--- src/rtl/axis_traffic_gen_pkg.sv ---
// Shared types and helpers for the AXI4-Stream traffic generator.
package axis_traffic_gen_pkg;

  typedef enum logic [1:0] {
    ST_IDLE = 2'd0,
    ST_SEND = 2'd1,
    ST_GAP  = 2'd2,
    ST_DONE = 2'd3
  } state_t;

  // Widest tkeep the helpers support (512-bit tdata).
  localparam int KEEP_MAX = 64;

  // Mask with the low 'rem' byte lanes set; a remainder of 0 (or a full bus)
  // means the beat is completely filled.
  function automatic logic [KEEP_MAX-1:0] keep_from_rem(input logic [31:0] rem);
    logic [KEEP_MAX-1:0] mask;
    if (rem == 32'd0 || rem >= 32'(KEEP_MAX)) begin
      mask = '1;
    end else begin
      mask = (KEEP_MAX'(1) << rem) - KEEP_MAX'(1);
    end
    return mask;
  endfunction

  // Number of set bits, used to count delivered bytes per handshake.
  function automatic logic [7:0] popcount(input logic [KEEP_MAX-1:0] v);
    logic [7:0] cnt;
    cnt = '0;
    for (int i = 0; i < KEEP_MAX; i++) begin
      cnt = cnt + 8'(v[i]);
    end
    return cnt;
  endfunction

endpackage

--- src/rtl/axis_traffic_gen_payload.sv ---
// Payload former: byte j of packet p carries (seed + p + j) mod 256.
// Purely combinational; the top holds the inputs steady while a beat stalls.
module axis_traffic_gen_payload
  import axis_traffic_gen_pkg::*;
#(
  parameter int DWIDTH    = 32,
  parameter int LEN_WIDTH = 16
) (
  input  logic [7:0]            seed,
  input  logic [7:0]            pkt_idx,
  input  logic [LEN_WIDTH-1:0]  byte_off,
  input  logic [DWIDTH/8-1:0]   keep,
  output logic [DWIDTH-1:0]     tdata
);

  logic [7:0] base;

  // Only the low byte of the offset matters because the pattern wraps mod 256.
  assign base = seed + pkt_idx + 8'(byte_off);

  genvar gi;
  generate
    for (gi = 0; gi < DWIDTH/8; gi++) begin : g_lane
      // Lanes outside tkeep are driven to zero.
      assign tdata[gi*8 +: 8] = keep[gi] ? (base + 8'(gi)) : 8'h00;
    end
  endgenerate

endmodule

--- src/rtl/axis_traffic_gen.sv ---
// AXI4-Stream packet source: configurable length, count and inter-packet gap,
// self-describing payload, per-run packet/byte counters.
module axis_traffic_gen
  import axis_traffic_gen_pkg::*;
#(
  parameter int DWIDTH    = 32,
  parameter int LEN_WIDTH = 16,
  parameter int GAP_WIDTH = 8,
  parameter int HAS_KEEP  = 1
) (
  input  logic                  clk,
  input  logic                  rst_n,
  input  logic                  start,
  input  logic                  stop,
  input  logic [LEN_WIDTH-1:0]  cfg_pkt_len,
  input  logic [31:0]           cfg_pkt_num,
  input  logic [GAP_WIDTH-1:0]  cfg_gap,
  input  logic [7:0]            cfg_seed,
  output logic [DWIDTH-1:0]     m_axis_tdata,
  output logic                  m_axis_tvalid,
  input  logic                  m_axis_tready,
  output logic [DWIDTH/8-1:0]   m_axis_tkeep,
  output logic                  m_axis_tlast,
  output logic                  busy,
  output logic                  done,
  output logic [63:0]           sent_pkt_cnt,
  output logic [63:0]           sent_byte_cnt
);

  localparam int B = DWIDTH / 8;
  localparam logic [LEN_WIDTH-1:0] B_LEN = LEN_WIDTH'(B);

  state_t                state_reg, state_next;
  logic [LEN_WIDTH-1:0]  len_reg, len_next;        // effective packet length in bytes
  logic [LEN_WIDTH-1:0]  rem_reg, rem_next;        // bytes left including current beat
  logic [LEN_WIDTH-1:0]  off_reg, off_next;        // byte offset of current beat
  logic [31:0]           num_reg, num_next;
  logic [GAP_WIDTH-1:0]  gap_reg, gap_next;
  logic [GAP_WIDTH-1:0]  gap_cnt_reg, gap_cnt_next;
  logic [7:0]            seed_reg, seed_next;
  logic [7:0]            pkt_idx_reg, pkt_idx_next;
  logic                  stop_pend_reg, stop_pend_next;
  logic                  done_reg, done_next;
  logic [63:0]           pkt_cnt_reg, pkt_cnt_next;
  logic [63:0]           byte_cnt_reg, byte_cnt_next;

  logic                  tvalid;
  logic                  last_beat;
  logic                  hs;
  logic                  stop_any;
  logic                  run_complete;
  logic [LEN_WIDTH-1:0]  len_eff;
  logic [B-1:0]          keep_beat;
  logic [B-1:0]          keep_out;

  assign tvalid    = (state_reg == ST_SEND);
  assign last_beat = (rem_reg <= B_LEN);
  assign hs        = tvalid & m_axis_tready;
  assign stop_any  = stop_pend_reg | stop;
  assign len_eff   = (cfg_pkt_len == '0) ? LEN_WIDTH'(1) : cfg_pkt_len;
  // Packet count limit reached on the handshake that completes this packet.
  assign run_complete = (num_reg != 32'd0) && ((pkt_cnt_reg + 64'd1) == {32'd0, num_reg});

  // Partial last beat only when tkeep is in use; otherwise every beat is full.
  always_comb begin
    keep_beat = '1;
    if (HAS_KEEP != 0 && last_beat) begin
      keep_beat = B'(keep_from_rem(32'(rem_reg)));
    end
  end

  assign keep_out = tvalid ? keep_beat : '0;

  axis_traffic_gen_payload #(
    .DWIDTH    (DWIDTH),
    .LEN_WIDTH (LEN_WIDTH)
  ) u_payload (
    .seed     (seed_reg),
    .pkt_idx  (pkt_idx_reg),
    .byte_off (off_reg),
    .keep     (keep_out),
    .tdata    (m_axis_tdata)
  );

  assign m_axis_tvalid = tvalid;
  assign m_axis_tkeep  = keep_out;
  assign m_axis_tlast  = tvalid & last_beat;
  assign busy          = (state_reg == ST_SEND) || (state_reg == ST_GAP);
  assign done          = done_reg;
  assign sent_pkt_cnt  = pkt_cnt_reg;
  assign sent_byte_cnt = byte_cnt_reg;

  // Next-state and datapath update for the run FSM.
  always_comb begin
    state_next     = state_reg;
    len_next       = len_reg;
    rem_next       = rem_reg;
    off_next       = off_reg;
    num_next       = num_reg;
    gap_next       = gap_reg;
    gap_cnt_next   = gap_cnt_reg;
    seed_next      = seed_reg;
    pkt_idx_next   = pkt_idx_reg;
    stop_pend_next = stop_pend_reg;
    done_next      = done_reg;
    pkt_cnt_next   = pkt_cnt_reg;
    byte_cnt_next  = byte_cnt_reg;

    case (state_reg)
      ST_IDLE, ST_DONE: begin
        // stop is meaningless here; a simultaneous start simply wins.
        if (start) begin
          state_next     = ST_SEND;
          len_next       = len_eff;
          rem_next       = len_eff;
          off_next       = '0;
          num_next       = cfg_pkt_num;
          gap_next       = cfg_gap;
          seed_next      = cfg_seed;
          pkt_idx_next   = '0;
          stop_pend_next = 1'b0;
          done_next      = 1'b0;
          pkt_cnt_next   = '0;
          byte_cnt_next  = '0;
        end
      end

      ST_SEND: begin
        if (stop) begin
          stop_pend_next = 1'b1;
        end
        if (hs) begin
          byte_cnt_next = byte_cnt_reg + 64'(popcount(KEEP_MAX'(keep_beat)));
          if (last_beat) begin
            pkt_cnt_next = pkt_cnt_reg + 64'd1;
            pkt_idx_next = pkt_idx_reg + 8'd1;
            rem_next     = len_reg;
            off_next     = '0;
            if (run_complete || stop_any) begin
              state_next     = ST_DONE;
              done_next      = 1'b1;
              stop_pend_next = 1'b0;
            end else if (gap_reg != '0) begin
              state_next   = ST_GAP;
              gap_cnt_next = gap_reg;
            end
          end else begin
            rem_next = rem_reg - B_LEN;
            off_next = off_reg + B_LEN;
          end
        end
      end

      ST_GAP: begin
        // A stop seen during the gap ends the run without another packet.
        if (stop_any) begin
          state_next     = ST_DONE;
          done_next      = 1'b1;
          stop_pend_next = 1'b0;
        end else if (gap_cnt_reg <= GAP_WIDTH'(1)) begin
          state_next = ST_SEND;
        end else begin
          gap_cnt_next = gap_cnt_reg - GAP_WIDTH'(1);
        end
      end

      default: begin
        state_next = ST_IDLE;
      end
    endcase
  end

  // State and datapath registers; reset drops any packet in flight.
  always_ff @(posedge clk or negedge rst_n) begin
    if (!rst_n) begin
      state_reg     <= ST_IDLE;
      len_reg       <= '0;
      rem_reg       <= '0;
      off_reg       <= '0;
      num_reg       <= '0;
      gap_reg       <= '0;
      gap_cnt_reg   <= '0;
      seed_reg      <= '0;
      pkt_idx_reg   <= '0;
      stop_pend_reg <= 1'b0;
      done_reg      <= 1'b0;
      pkt_cnt_reg   <= '0;
      byte_cnt_reg  <= '0;
    end else begin
      state_reg     <= state_next;
      len_reg       <= len_next;
      rem_reg       <= rem_next;
      off_reg       <= off_next;
      num_reg       <= num_next;
      gap_reg       <= gap_next;
      gap_cnt_reg   <= gap_cnt_next;
      seed_reg      <= seed_next;
      pkt_idx_reg   <= pkt_idx_next;
      stop_pend_reg <= stop_pend_next;
      done_reg      <= done_next;
      pkt_cnt_reg   <= pkt_cnt_next;
      byte_cnt_reg  <= byte_cnt_next;
    end
  end

endmodule

--- config.mk ---
export PLATFORM = asap7
export DESIGN_NAME = axis_traffic_gen
export DESIGN_NICKNAME = d
export VERILOG_FILES = /design/src/rtl/axis_traffic_gen_pkg.sv /design/src/rtl/axis_traffic_gen_payload.sv /design/src/rtl/axis_traffic_gen.sv
export SDC_FILE = /design/constraint.sdc
export NUM_CORES = 1
export LEC_CHECK = 0
export ABC_CLOCK_PERIOD_IN_PS = 540
export BUFFER_PORTS_ARGS = -buffer_cell BUFx2_ASAP7_75t_R
export CORE_MARGIN = 1
export CORE_UTILIZATION = 59
export CORNER = BC
export DETAILED_ROUTE_END_ITERATION = 10
export HOLD_SLACK_MARGIN = 15.0
export PLACE_DENSITY = 0.83
export SLEW_MARGIN = 30
export SYNTH_ARGS = -nofsm -noshare
export SYNTH_HDL_FRONTEND = slang
export SYNTH_SLANG_ARGS = --single-unit
--- constraint.sdc ---
# times in ps, capacitances in fF
create_clock -name clk -period 540 [get_ports clk]
set_input_delay 81 -clock clk [delete_from_list [all_inputs] [get_ports clk]]
set_output_delay 81 -clock clk [all_outputs]
set_load 3 [all_outputs]
### After elaboration in Yosys (flattened, before gate mapping)

Cells that the tools add are included.

| storage, ports and cells | value |
|---|---|
| register bits | 244 |
| bits of input ports | 69 |
| output and inout bits | 168 |
| word-level logic and storage cells | 122 |

| operators by class | value |
|---|---|
| add/sub/neg operators | 15 |
| magnitude comparators | 3 |
| equality and inequality tests | 15 |
| shift-type cells | 1 |
| multiplexer cells | 53 |
| bitwise operators | 3 |
| reductions and logical operators | 19 |

Operators by type and width:

| operator | number |
|---|---|
| $mux 64 | 4 |
| $pmux 64 s2 | 2 |
| $mux 16 | 7 |
| $mux 8 | 13 |
| $add 64x1->64 const B | 1 |
| $add 64x4->64 | 1 |
| $eq 64x32->1 | 1 |
| $pmux 16 s2 | 2 |
| $logic_not 16->1 | 2 |
| $pmux 8 s2 | 2 |
| $reduce_bool 32->1 | 1 |
| $add 16x3->16 const B | 1 |
| $add 8x1->8 const B | 2 |
| $add 8x2->8 const B | 2 |
| $add 8x8->8 | 2 |
| $ge 16x7->1 const B | 1 |
| $le 16x3->1 const B | 1 |
| $shl 1x16->4 const A | 1 |
| $sub 16x3->16 const B | 1 |
| $mux 2 | 7 |
| $mux 4 | 3 |
| $mux 1 | 10 |
| $ne 2x2->1 const B | 5 |
| $reduce_and 5->1 | 2 |
| 25 further kinds | 35 |

### Longest topological paths before layout

Gate-level depths: netlist (run 1).

| depth | value |
|---|---|
| word-level depth | 10 |
| mapped depth | 15 |
| depth with buffers taken out | 14 |

### Cells and area by module

Synthesis (run 1) repeated with hierarchy kept, for this count alone.

| second synthesis, totals | value |
|---|---|
| cell total of the unflattened synthesis | 1816 |
| area, all modules | 244.652 µm² |

By module, submodules not included:

| module | instances | cells an instance | area an instance (µm²) | sequential area each (µm²) |
|---|---|---|---|---|
| axis_traffic_gen | 1 | 1690 | 230.379 | 91.737 |
| axis_traffic_gen_payload | 1 | 126 | 14.274 | 0.000 |

### Worst setup path before layout (run 1)

No wires, ideal clock.

| path | value |
|---|---|
| kind | register to output |
| start point | register off_reg[2] |
| end point | output m_axis_tdata[15] |
| data arrival time | 386.4 ps |
| data required time | 459.0 ps |
| setup slack | 72.6 ps |
| cell stages (with the launch flop) | 13 |
| cells stage by stage | DFFASRHQNx1 -> INVx1 -> FAx1 -> FAx1 -> FAx1 -> INVx1 -> FAx1 -> INVx1 -> AND3x1 -> AND3x1 -> AND2x2 -> XOR2x2 -> AND2x2 |

| on the way | value |
|---|---|
| cells in the longest elaborated chain, start to end | 3 |

RTL lines:

| item | RTL line | source |
|---|---|---|
| start, declared | axis_traffic_gen.sv:36 | `logic [LEN_WIDTH-1:0] off_reg, off_next;` |
| start signal, assigned | axis_traffic_gen.sv:193 | `off_reg <= off_next;` |
| $add 8x8->8 | axis_traffic_gen_payload.sv:19 | `assign base = seed + pkt_idx + 8'(byte_off);` |
| $add 8x1->8 | axis_traffic_gen_payload.sv:25 | `assign tdata[gi*8 +: 8] = keep[gi] ? (base + 8'(gi)) : 8'h00;` |
| $mux 8 | axis_traffic_gen_payload.sv:25 |  |
| end, declared | axis_traffic_gen.sv:19 | `output logic [DWIDTH-1:0] m_axis_tdata,` |

No other way between the ends.

### Worst setup path in the final report (run 1)

| path | value |
|---|---|
| start point | register pkt_idx_reg[2] |
| end point | output m_axis_tdata[15] |

| on the way | value |
|---|---|
| cells in the longest elaborated chain, start to end | 4 |

RTL lines:

| item | RTL line | source |
|---|---|---|
| start, declared | axis_traffic_gen.sv:41 | `logic [7:0] pkt_idx_reg, pkt_idx_next;` |
| start signal, assigned | axis_traffic_gen.sv:198 | `pkt_idx_reg <= pkt_idx_next;` |
| $add 8x8->8 (2 in series) | axis_traffic_gen_payload.sv:19 |  |
| $add 8x1->8 | axis_traffic_gen_payload.sv:25 |  |
| $mux 8 | axis_traffic_gen_payload.sv:25 |  |

No other way between the ends.

==> impl_metrics.tcl, run 1 <==
set metrics [dict create \
    status "complete, no violations" \
    rows 71 \
    core_um2 373 \
    first_pass_iters 6 \
    max_freq_ghz 1.88 \
    gr-total-overflow 0 \
    switching_share 0.338 \
    reg2reg_setup_slack_ps 99 \
    fin_crit_sh 0.983 \
    io_pins 237 \
    powerDensity_mw_per_mm2 7120 \
    crit_type "reg -> out" \
    drt_first_iter_violations 472 \
    combinationalPowerShare 0.369 \
    clock_sinks 234 \
    drv_cap 0 \
    grt_setup_unrepaired "true" \
    finClkSkew_ps 6.23 \
    die_x_um 21.5 \
    place_inst 2201 \
    fp.dieH_um 21.5 \
    synth_area_leaders "DFFASRHQNx1 (40%), XNOR2x2 (7.6%), AO21x1 (5.8%)" \
    critPathRequiredTime_ps 459 \
    clk_latency_ps 77 \
    track_usage 0.145 \
    p_int_mw 1.24 \
    ys.flop_type "DFFASRHQNx1" \
    finalHoldViolCount 0 \
    die-area_um2 462 \
    seq_power_share 0.329 \
    cts_buffers 29 \
    switchingPower_mw 0.634 \
    fill_cells 1951 \
    hold_slack_ps 19.9 \
    grt_pass1_wl_mm 8.69 \
    clkPwrFrac 0.302 \
    synth-seq-cells 234 \
    drc_errors 0 \
    final.min_clock_period_ps 531 \
    h-tree-depth 1 \
    ys_types 38 \
    crit_path_end "m_axis_tdata[15]" \
    synth_warnings 1 \
    cp_data_arrival_time_ps 450 \
    drive_above_1_share 0.304 \
    hp-class "in -> reg" \
    cp-end-kind "output pin" \
    synth_most_common_cell "DFFASRHQNx1" \
    syn_avg_cell_area_um2 0.135 \
    critical_path.max_fanout 4 \
    slew_headroom 0.412 \
    synthesis.area_um2 224 \
    cts_buffer_depth 3 \
    viasPerCell 7.94 \
    final_cells 2297 \
    vias 18200 \
    wire_per_inst_um 2.50 \
    grt_pass1_vias 16700 \
    ir_worst_vdd_v 0.00415 \
    worstMarginPinSlew_ps 188 \
    grt_max_degree 106 \
    synth_top_cell_by_area "DFFASRHQNx1" \
    p_leak_nw 155 \
    synth_top_area_share 0.395 \
    ys_seq_area_frac 0.395 \
    num_antenna_cells 0 \
    cts_tree "built" \
    nets 2218 \
    wl_mm 5.74 \
    hpwlAfterDp_mm 4.20 \
    fin_tns_setup_ps 0 \
    area_growth_pct 17.4 \
    r2r_end "gap_cnt_reg[1]" \
    io_buffers 236 \
    ff2ff_path_depth 11 \
    setup_viol 0 \
    rr_startpoint "sent_pkt_cnt[0]" \
    synthCells 1656 \
    synthTopCellsByCount "DFFASRHQNx1 (234), INVx1 (204), AO21x1 (150), OR3x1 (122), XNOR2x2 (107)" \
    ctsRootBufferMaster "BUFx4" \
    routabilityCongestion 0.594 \
    maxSlewViolCount 0 \
    clkTransAtPathRegs_ps 12 \
    startpoint "pkt_idx_reg[2]" \
    start_kind "register" \
    start_util 0.602 \
    drtAntennaViolNets 0 \
    async_reset_ff_frac 1.00 \
]
-- how the worst min path moves through the flow --
| stage | slack, ps | end | depth (start not counted) | start |
|---|---|---|---|---|
| floorplan | 37 | sent_pkt_cnt[63] | 1 | sent_pkt_cnt[63] |
| global placement | 38 | sent_pkt_cnt[62] | 1 | sent_pkt_cnt[62] |
| detailed placement | 39 | sent_pkt_cnt[63] | 1 | sent_pkt_cnt[63] |
| CTS | 15 | num_reg[27] | 2 | cfg_pkt_num[27] |
| global route | 15 | num_reg[29] | 2 | cfg_pkt_num[29] |
| finish | 20 | len_reg[14] | 2 | cfg_pkt_len[14] |
-- worst max-delay path: stages (launching register included) --
cell         delay, ps
DFFASRHQNx1         49
INVx2               13
FAx1                43
FAx1                26
FAx1                22
INVx1               13
FAx1                25
FAx1                24
FAx1                24
XNOR2x2             30
XNOR2x2             21
XNOR2x2             29
XOR2x2              27
AND2x4              14
BUFx6f              12
-- cell families after synthesis --
family          count (synthesis)  share of synthesized area
fa+ha+maj                      11                     0.0100
xor+xnor                      120                     0.0858
simple gates                  647                      0.270
other cells                     1                   0.000195
flops                         234                      0.395
buf+inv                       285                     0.0664
compound gates                358                      0.173
-- power groups by stage --
stage | Sequential, mW | Combinational [mW] | Clock (mW)
finish | 0.616 | 0.692 | 0.565
CTS | 0.615 | 0.650 | 0.565
detailed placement | 0.626 | 0.631 | 0
global placement | 0.625 | 0.625 | 0
floorplan | 0.616 | 0.461 | 0
global route | 0.618 | 0.714 | 0.588
-- stage by stage --
stage / cell area, µm² / setup slack [ps] / util / power (mW)
6_report: 263 / 9.17 / 0.707 / 1.87
5_1_grt: 263 / -6.02 / 0.707 / 1.92
4_1_cts: 261 / 1.57 / 0.701 / 1.83
3_5_place_dp: 251 / 40.2 / 0.675 / 1.26
3_3_place_gp: 251 / 49.9 / 0.675 / 1.25
2_1_floorplan: 235 / 72.6 / - / 1.08
-- placed cells by master (no fill, tap or decap), types with 7 or more instances in the layout --
master       synthesis  final
AOI21x1             18     18
OA21x2              48     48
INVx1              204    202
AND3x1              85     85
BUFx2               77    283
OAI22x1             20     20
BUFx8                0     31
AO22x1              11     11
NOR3x1              10     10
XNOR2x2            107    107
AND4x1              23     23
FAx1                11     11
NAND2x1             64     63
AOI22x1              7      7
OR5x1               30     30
OAI21x1             53     53
OR2x2               36     36
AO21x1             150    150
TIEHIx1              1    234
BUFx3                4     18
OR4x1               73     73
OR3x1              122    122
DFFASRHQNx1        234    234
NOR2x1             101    101
AO32x1              27     27
AND5x1              14     14
AND2x2              84     81
XOR2x2              12     12
OA211x2              8      8
-- routing by layer --
layer	vias up	wire [µm]	global-route usage
M1	6427	-	-
M2	9788	1720	0.330
M3	1777	2910	0.308
M4	242	884	0.0379
M5	4	218	0.0310
M6	2	2	0
M7	-	6	0.00147
-- what timing repair did --
item                                    in CTS  in global routing
endpoints found under the setup margin       7                  3
cloned                                       0                  0
hold endpoints to repair                    26                 18
pin swaps                                    3                  2
setup buffers                                4                  1
hold buffers                                26                 15
resized for setup                            1                 10
-- final cells by class --
cell class	count	area, µm²	area share
clock buffer	46	6.93	0.0263
timing repair buffer	299	23.0	0.0872
multi-input combinational	1136	121	0.459
sequential	234	88.7	0.337
tie	234	10.2	0.0389
clock inverter	2	0.423	0.00161
tap	142	4.14	0.0157
inverter	204	8.95	0.0340
(Power assumes the default switching activity.)
==> run 2: changes to the inputs <==
==> constraint.sdc (replaced) <==
# times in ps, capacitances in fF
create_clock -name clk -period 540 [get_ports clk]
set_input_delay 81 -clock clk [delete_from_list [all_inputs] [get_ports clk]]
set_output_delay 81 -clock clk [all_outputs]
set_load 5 [all_outputs]
==> run 2 against run 1 <==
Hold slack improved by 0.30 ps. Fmax decreased by 1.1%. Clock power increased by 8.1%. Total power increased by 5.9%. Flip-flop and latch count unchanged. Highest routed layer is now M5. Clock skew decreased by 0.14 ps. Cell area decreased by 0.25%. Sequential share of layout area increased by 0.084 points. Core utilization decreased by 0.18 points.
==> impl_metrics.tcl, run 2 (synthesis gave the netlist of run 1 again) <==
set metrics [dict create \
    finalHoldViolCount 0 \
    m3WireLength_mm 2.78 \
    nets 2205 \
    io_buffers 236 \
    cts_buffers 28 \
    rows 71 \
    clkTransAtPathRegs_ps 13 \
    first_pass_iters 5 \
    maxSlewViolCount 0 \
    critical_path.max_fanout 4 \
    h-tree-depth 1 \
    start_kind "register" \
    cts_tree "built" \
    cpPeakStageDelay_ps 49 \
    cts_buffer_depth 3 \
    reg2reg_setup_slack_ps 97 \
    crit_type "reg -> out" \
    finClkSkew_ps 6.09 \
    dp_slack_ps 34.4 \
    grt_setup_unrepaired "true" \
    wl_m4_um 833 \
    gr-total-overflow 0 \
    start_util 0.602 \
    final_common_cell "BUFx2" \
    hp-class "in -> reg" \
    ff2ff_path_depth 11 \
    setup_viol 0 \
    drt_first_iter_violations 520 \
    drc_errors 0 \
    place_inst 2201 \
    worst_slack_ps 3.42 \
    crit_top_cell "FAx1" \
    io_pins 237 \
    crit_chain "INVx2 -> FAx1 -> FAx1 -> FAx1 -> INVx1 -> FAx1 -> FAx1 -> FAx1 -> XNOR2x2 -> XNOR2x2 -> XNOR2x2 -> XOR2x2 -> AND2x4 -> BUFx6f" \
    final_cell_mix "BUFx2 (272), DFFASRHQNx1 (234), TIEHIx1 (234), INVx1 (202), AO21x1 (150)" \
    hp-start "cfg_pkt_len[11]" \
    area_growth_pct 17.1 \
    clock_sinks 234 \
    viasPerCell 7.93 \
    track_usage 0.143 \
    routabilityCongestion 0.588 \
    wl_mm 5.60 \
    final_cells 2288 \
    drv_cap 0 \
    min_path_cells 2 \
    grt_pass1_wl_mm 8.58 \
    drive_above_1_share 0.301 \
    hold_end "len_reg[11]" \
    rr_startpoint "sent_pkt_cnt[0]" \
    r2r_end "gap_cnt_reg[5]" \
    clk_latency_ps 77 \
    slew_headroom 0.299 \
    ctsRootBufferMaster "BUFx4" \
    cp-end-kind "output pin" \
    hold_slack_ps 20.2 \
    die_x_um 21.5 \
    cp_data_arrival_time_ps 456 \
    grt_pass1_vias 16300 \
    fill_cells 1915 \
    hpwlAfterDp_mm 4.14 \
    die-area_um2 462 \
    status "complete, no violations" \
    powerDensity_mw_per_mm2 7560 \
    drtAntennaViolNets 0 \
    wire_per_inst_um 2.45 \
    fp.dieH_um 21.5 \
    grt_max_degree 85 \
    ir_worst_vdd_v 0.00407 \
    final.min_clock_period_ps 537 \
    wl_m2_mm 1.74 \
    vias 18200 \
    fin_crit_sh 0.994 \
    p_leak_nw 155 \
    num_antenna_cells 0 \
    core_um2 373 \
    max_freq_ghz 1.86 \
    worstMarginPinSlew_ps 224 \
    slowest_stage "DFFASRHQNx1" \
    highest_layer "M5" \
    critPathRequiredTime_ps 459 \
    fin_tns_setup_ps 0 \
]
[run 2: cell count changes in the layout (fill, tap and decap cells not counted)]
cell | previous run | this run
BUFx12 | 2 | 3
BUFx16f | 2 | 0
BUFx2 | 283 | 272
BUFx3 | 18 | 15
BUFx6f | 5 | 7
BUFx8 | 31 | 36
CKINVDCx6p67 | 1 | 0
[run 2: layout make-up]
| cell class | instances | area (µm²) | share of cell area |
|---|---|---|---|
| sequential | 234 | 88.7 | 0.338 |
| inverter | 204 | 8.95 | 0.0341 |
| tap | 142 | 4.14 | 0.0158 |
| clock buffer | 50 | 7.89 | 0.0300 |
| clock inverter | 1 | 0.0729 | 0.000278 |
| multi-input combinational | 1136 | 121 | 0.461 |
| timing repair buffer | 287 | 21.7 | 0.0826 |
| tie | 234 | 10.2 | 0.0390 |
[run 2: worst max-delay path, delay by kind of cell (launching register included)]
kind	cells	cell delay (ps)
adder cells (fa/ha/maj)	6	172
XOR/XNOR	4	105
flip-flops	1	49
buffers and inverters	3	40
AND/OR/NAND/NOR	1	14
[run 2: report_power, final]
| part | internal, mW | switching, mW | total, mW |
|---|---|---|---|
| Combinational | 0.358 | 0.399 | 0.757 |
| Clock | 0.370 | 0.241 | 0.611 |
| Sequential | 0.561 | 0.0550 | 0.616 |
| Total | 1.29 | 0.696 | 1.98 |
[run 2: per-layer routing]
layer / vias to the layer above / track usage
M1: 6407 / -
M2: 9768 / 0.332
M3: 1739 / 0.298
M4: 238 / 0.0324
M5: 0 / 0.0362
M6: 0 / 0
M7: - / 0
[run 2: how the worst max path moves through the flow]
stage / start / slack, ps / cells after the start / end
after floorplan: off_reg[2] / 70 / 12 / m_axis_tdata[15]
after global placement: off_reg[2] / 47 / 12 / m_axis_tdata[31]
after detailed placement: off_reg[2] / 34 / 12 / m_axis_tdata[31]
after CTS: pkt_idx_reg[2] / 0.03 / 14 / m_axis_tdata[15]
after global routing: pkt_idx_reg[2] / -13 / 14 / m_axis_tdata[15]
final: pkt_idx_reg[2] / 3 / 14 / m_axis_tdata[15]
[run 2: stage by stage]
| stage | instance area, µm² | power [mW] | util |
|---|---|---|---|
| after floorplan | 235 | 1.15 | - |
| after global placement | 252 | 1.32 | 0.675 |
| after detailed placement | 252 | 1.32 | 0.675 |
| after CTS | 261 | 1.95 | 0.701 |
| after global routing | 263 | 2.03 | 0.705 |
| final | 263 | 1.98 | 0.705 |
[run 2: what timing repair did]
action	4_1_cts	5_1_grt
hold endpoints to repair	16	16
setup buffers	4	0
pin swaps	3	10
endpoints found under the setup margin	9	3
gates resized for setup	1	13
hold buffers	16	16
cloned	0	0
==> run 3: changes to the inputs <==
- ABC_AREA: not set -> 1
- ABC_CLOCK_PERIOD_IN_PS: 540 -> 580
- BUFFER_PORTS_ARGS: -buffer_cell BUFx2_ASAP7_75t_R -> -buffer_cell BUFx4_ASAP7_75t_R
- PLACE_DENSITY: 0.83 -> 0.82
- clock period: 540 -> 580 ps (I/O delays scaled with it)
==> run 3 against run 2 <==
Register-to-register slack got worse by 4 ps. Via count is 15% higher. Total power up 43%. Largest power group unchanged. Highest routed layer is now M6.
==> impl_metrics.tcl, run 3 <==
set metrics [dict create \
    status "complete, no violations" \
    synthTopCellsByCount "NOR2x1 (340), INVx1 (300), DFFASRHQNx1 (234), NAND2x1 (234), AND3x1 (154)" \
    critical_path.max_fanout 3 \
    startpoint "off_reg[2]" \
    drt_first_iter_violations 412 \
    p_leak_nw 161 \
    rows 77 \
    grt_pass1_wl_mm 10.0 \
    finClkSkew_ps 6.16 \
    synth_top_cell_by_area "DFFASRHQNx1" \
    cts_buffer_depth 3 \
    powerDensity_mw_per_mm2 9370 \
    clock_sinks 234 \
    setup_viol 0 \
    ys.flop_type "DFFASRHQNx1" \
    critPathRequiredTime_ps 493 \
    crit_type "reg -> out" \
    start_kind "register" \
    worstMarginPinSlew_ps 166 \
    ff2ff_path_depth 8 \
    ir_worst_vdd_v 0.00392 \
    gr-total-overflow 0 \
    maxSlewViolCount 0 \
    synthCells 2094 \
    io_buffers 236 \
    final.min_clock_period_ps 561 \
    final_cell_mix "NOR2x1 (340), INVx1 (297), BUFx4 (235)" \
    min_path_cells 2 \
    routabilityCongestion 0.669 \
    cts_tree "built" \
    io_pins 237 \
    hpwlAfterDp_mm 5.06 \
    drc_errors 0 \
    first_pass_iters 4 \
    vias 20800 \
    r2r_end "sent_pkt_cnt[49]" \
    synth_top_area_share 0.342 \
    design_area_um2 304 \
    ys_seq_area_frac 0.342 \
    synth_warnings 1 \
    finalHoldViolCount 0 \
    fin_crit_sh 0.968 \
    syn_avg_cell_area_um2 0.124 \
    synthesis.area_um2 260 \
    num_antenna_cells 0 \
    track_usage 0.147 \
    synth-seq-cells 234 \
    wire_per_inst_um 2.42 \
    grt_setup_unrepaired "true" \
    synth_most_common_cell "NOR2x1" \
    h-tree-depth 1 \
    rr_startpoint "state_reg[1]" \
    async_reset_ff_frac 1.00 \
    area_growth_pct 17.0 \
    reg2reg_setup_slack_ps 93 \
    die_x_um 23.0 \
    max_freq_ghz 1.78 \
    slew_headroom 0.481 \
    grt_pass1_vias 18900 \
    drive_above_1_share 0.219 \
    start_util 0.596 \
    clk_latency_ps 78 \
    place_area_um2 295 \
    clkTransAtPathRegs_ps 14 \
    viasPerCell 7.65 \
    cp-end-kind "output pin" \
    crit_path_end "m_axis_tdata[23]" \
    drv_cap 0 \
    cts_buffers 28 \
    ctsRootBufferMaster "BUFx4" \
    die-area_um2 528 \
    fp.dieH_um 23.0 \
    ys_types 38 \
    nets 2626 \
    dp_slack_ps 69.2 \
    wl_mm 6.59 \
    hp-class "in -> reg" \
    worst_slack_ps 18.7 \
    grt_max_degree 123 \
    synth_area_leaders "DFFASRHQNx1 (34%), NOR2x1 (11%), NAND2x1 (7.9%)" \
    core_um2 436 \
    final_common_cell "NOR2x1" \
    drtAntennaViolNets 0 \
    cp_data_arrival_time_ps 474 \
]
==> run 3: metrics by stage <==
stage,TNS (ps),hold slack [ps],util,instances,power (mW)
2_1_floorplan,0,38.3,-,2327,1.97
3_3_place_gp,0,39.9,0.676,2661,2.22
3_5_place_dp,0,40.4,0.676,2661,2.24
4_1_cts,0,24.0,0.695,2714,2.82
5_1_grt,-1.59,21.5,0.698,2720,2.93
6_report,0,26.4,0.698,2720,2.85
==> run 3: how the worst min path moves through the flow <==
stage	from	end	slack, ps
2_1_floorplan	done	done	38
3_3_place_gp	done	done	40
3_5_place_dp	done	done	40
4_1_cts	cfg_gap[1]	gap_reg[1]	24
5_1_grt	cfg_seed[1]	seed_reg[1]	21
6_report	cfg_seed[1]	seed_reg[1]	26
==> run 3: routing by layer <==
layer  wire, µm  track usage  vias up
M1            -            -     7563
M7            0            0        -
M6            4            0        0
M5          283       0.0401        6
M4          951       0.0374      273
M3         3250        0.302     1769
M2         2100        0.339    11200
==> run 3: area by class of cell <==
| class | count | area, µm² |
|---|---|---|
| Inverter | 302 | 13.3 |
| Tie cell | 234 | 10.2 |
| Clock buffer | 49 | 7.96 |
| Timing Repair Buffer | 257 | 26.7 |
| Clock inverter | 1 | 0.0729 |
| Multi-Input combinational cell | 1489 | 153 |
| Fill cell | 2379 | 132 |
| Sequential cell | 234 | 88.7 |
| Tap cell | 154 | 4.49 |
==> run 3: cell families after synthesis <==
family | after synthesis | share of synthesized area
AOI/OAI and AO/OA | 435 | 0.184
xor gates and xnor gates | 67 | 0.0414
adders and majority gates | 11 | 0.00865
buffers and inverters | 370 | 0.0712
DFF | 234 | 0.342
other | 1 | 0.000168
and+or+nand+nor | 976 | 0.353
==> run 3: power breakdown <==
part	total [mW]	switching, mW	internal, mW
sequential	0.769	0.142	0.627
clock	0.578	0.228	0.350
combinational	1.50	0.849	0.651
==> run 3: critical path: stages (launching register included) <==
cell and delay, ps:
DFFASRHQNx1 50, INVx2 14, FAx1 47, FAx1 30, FAx1 21, INVx1 14
FAx1 22, FAx1 26, FAx1 26, XOR2x2 30, XNOR2x2 25, XOR2x2 29
INVx2 8, XOR2x2 25, AND2x4 14, BUFx6f 13
==> run 3: repair_timing <==
item	4_1_cts	5_1_grt
resized for setup	0	8
setup endpoints to repair	4	3
pin swaps	3	11
hold buffers	0	2
hold endpoints to repair	0	2
setup buffers	3	2
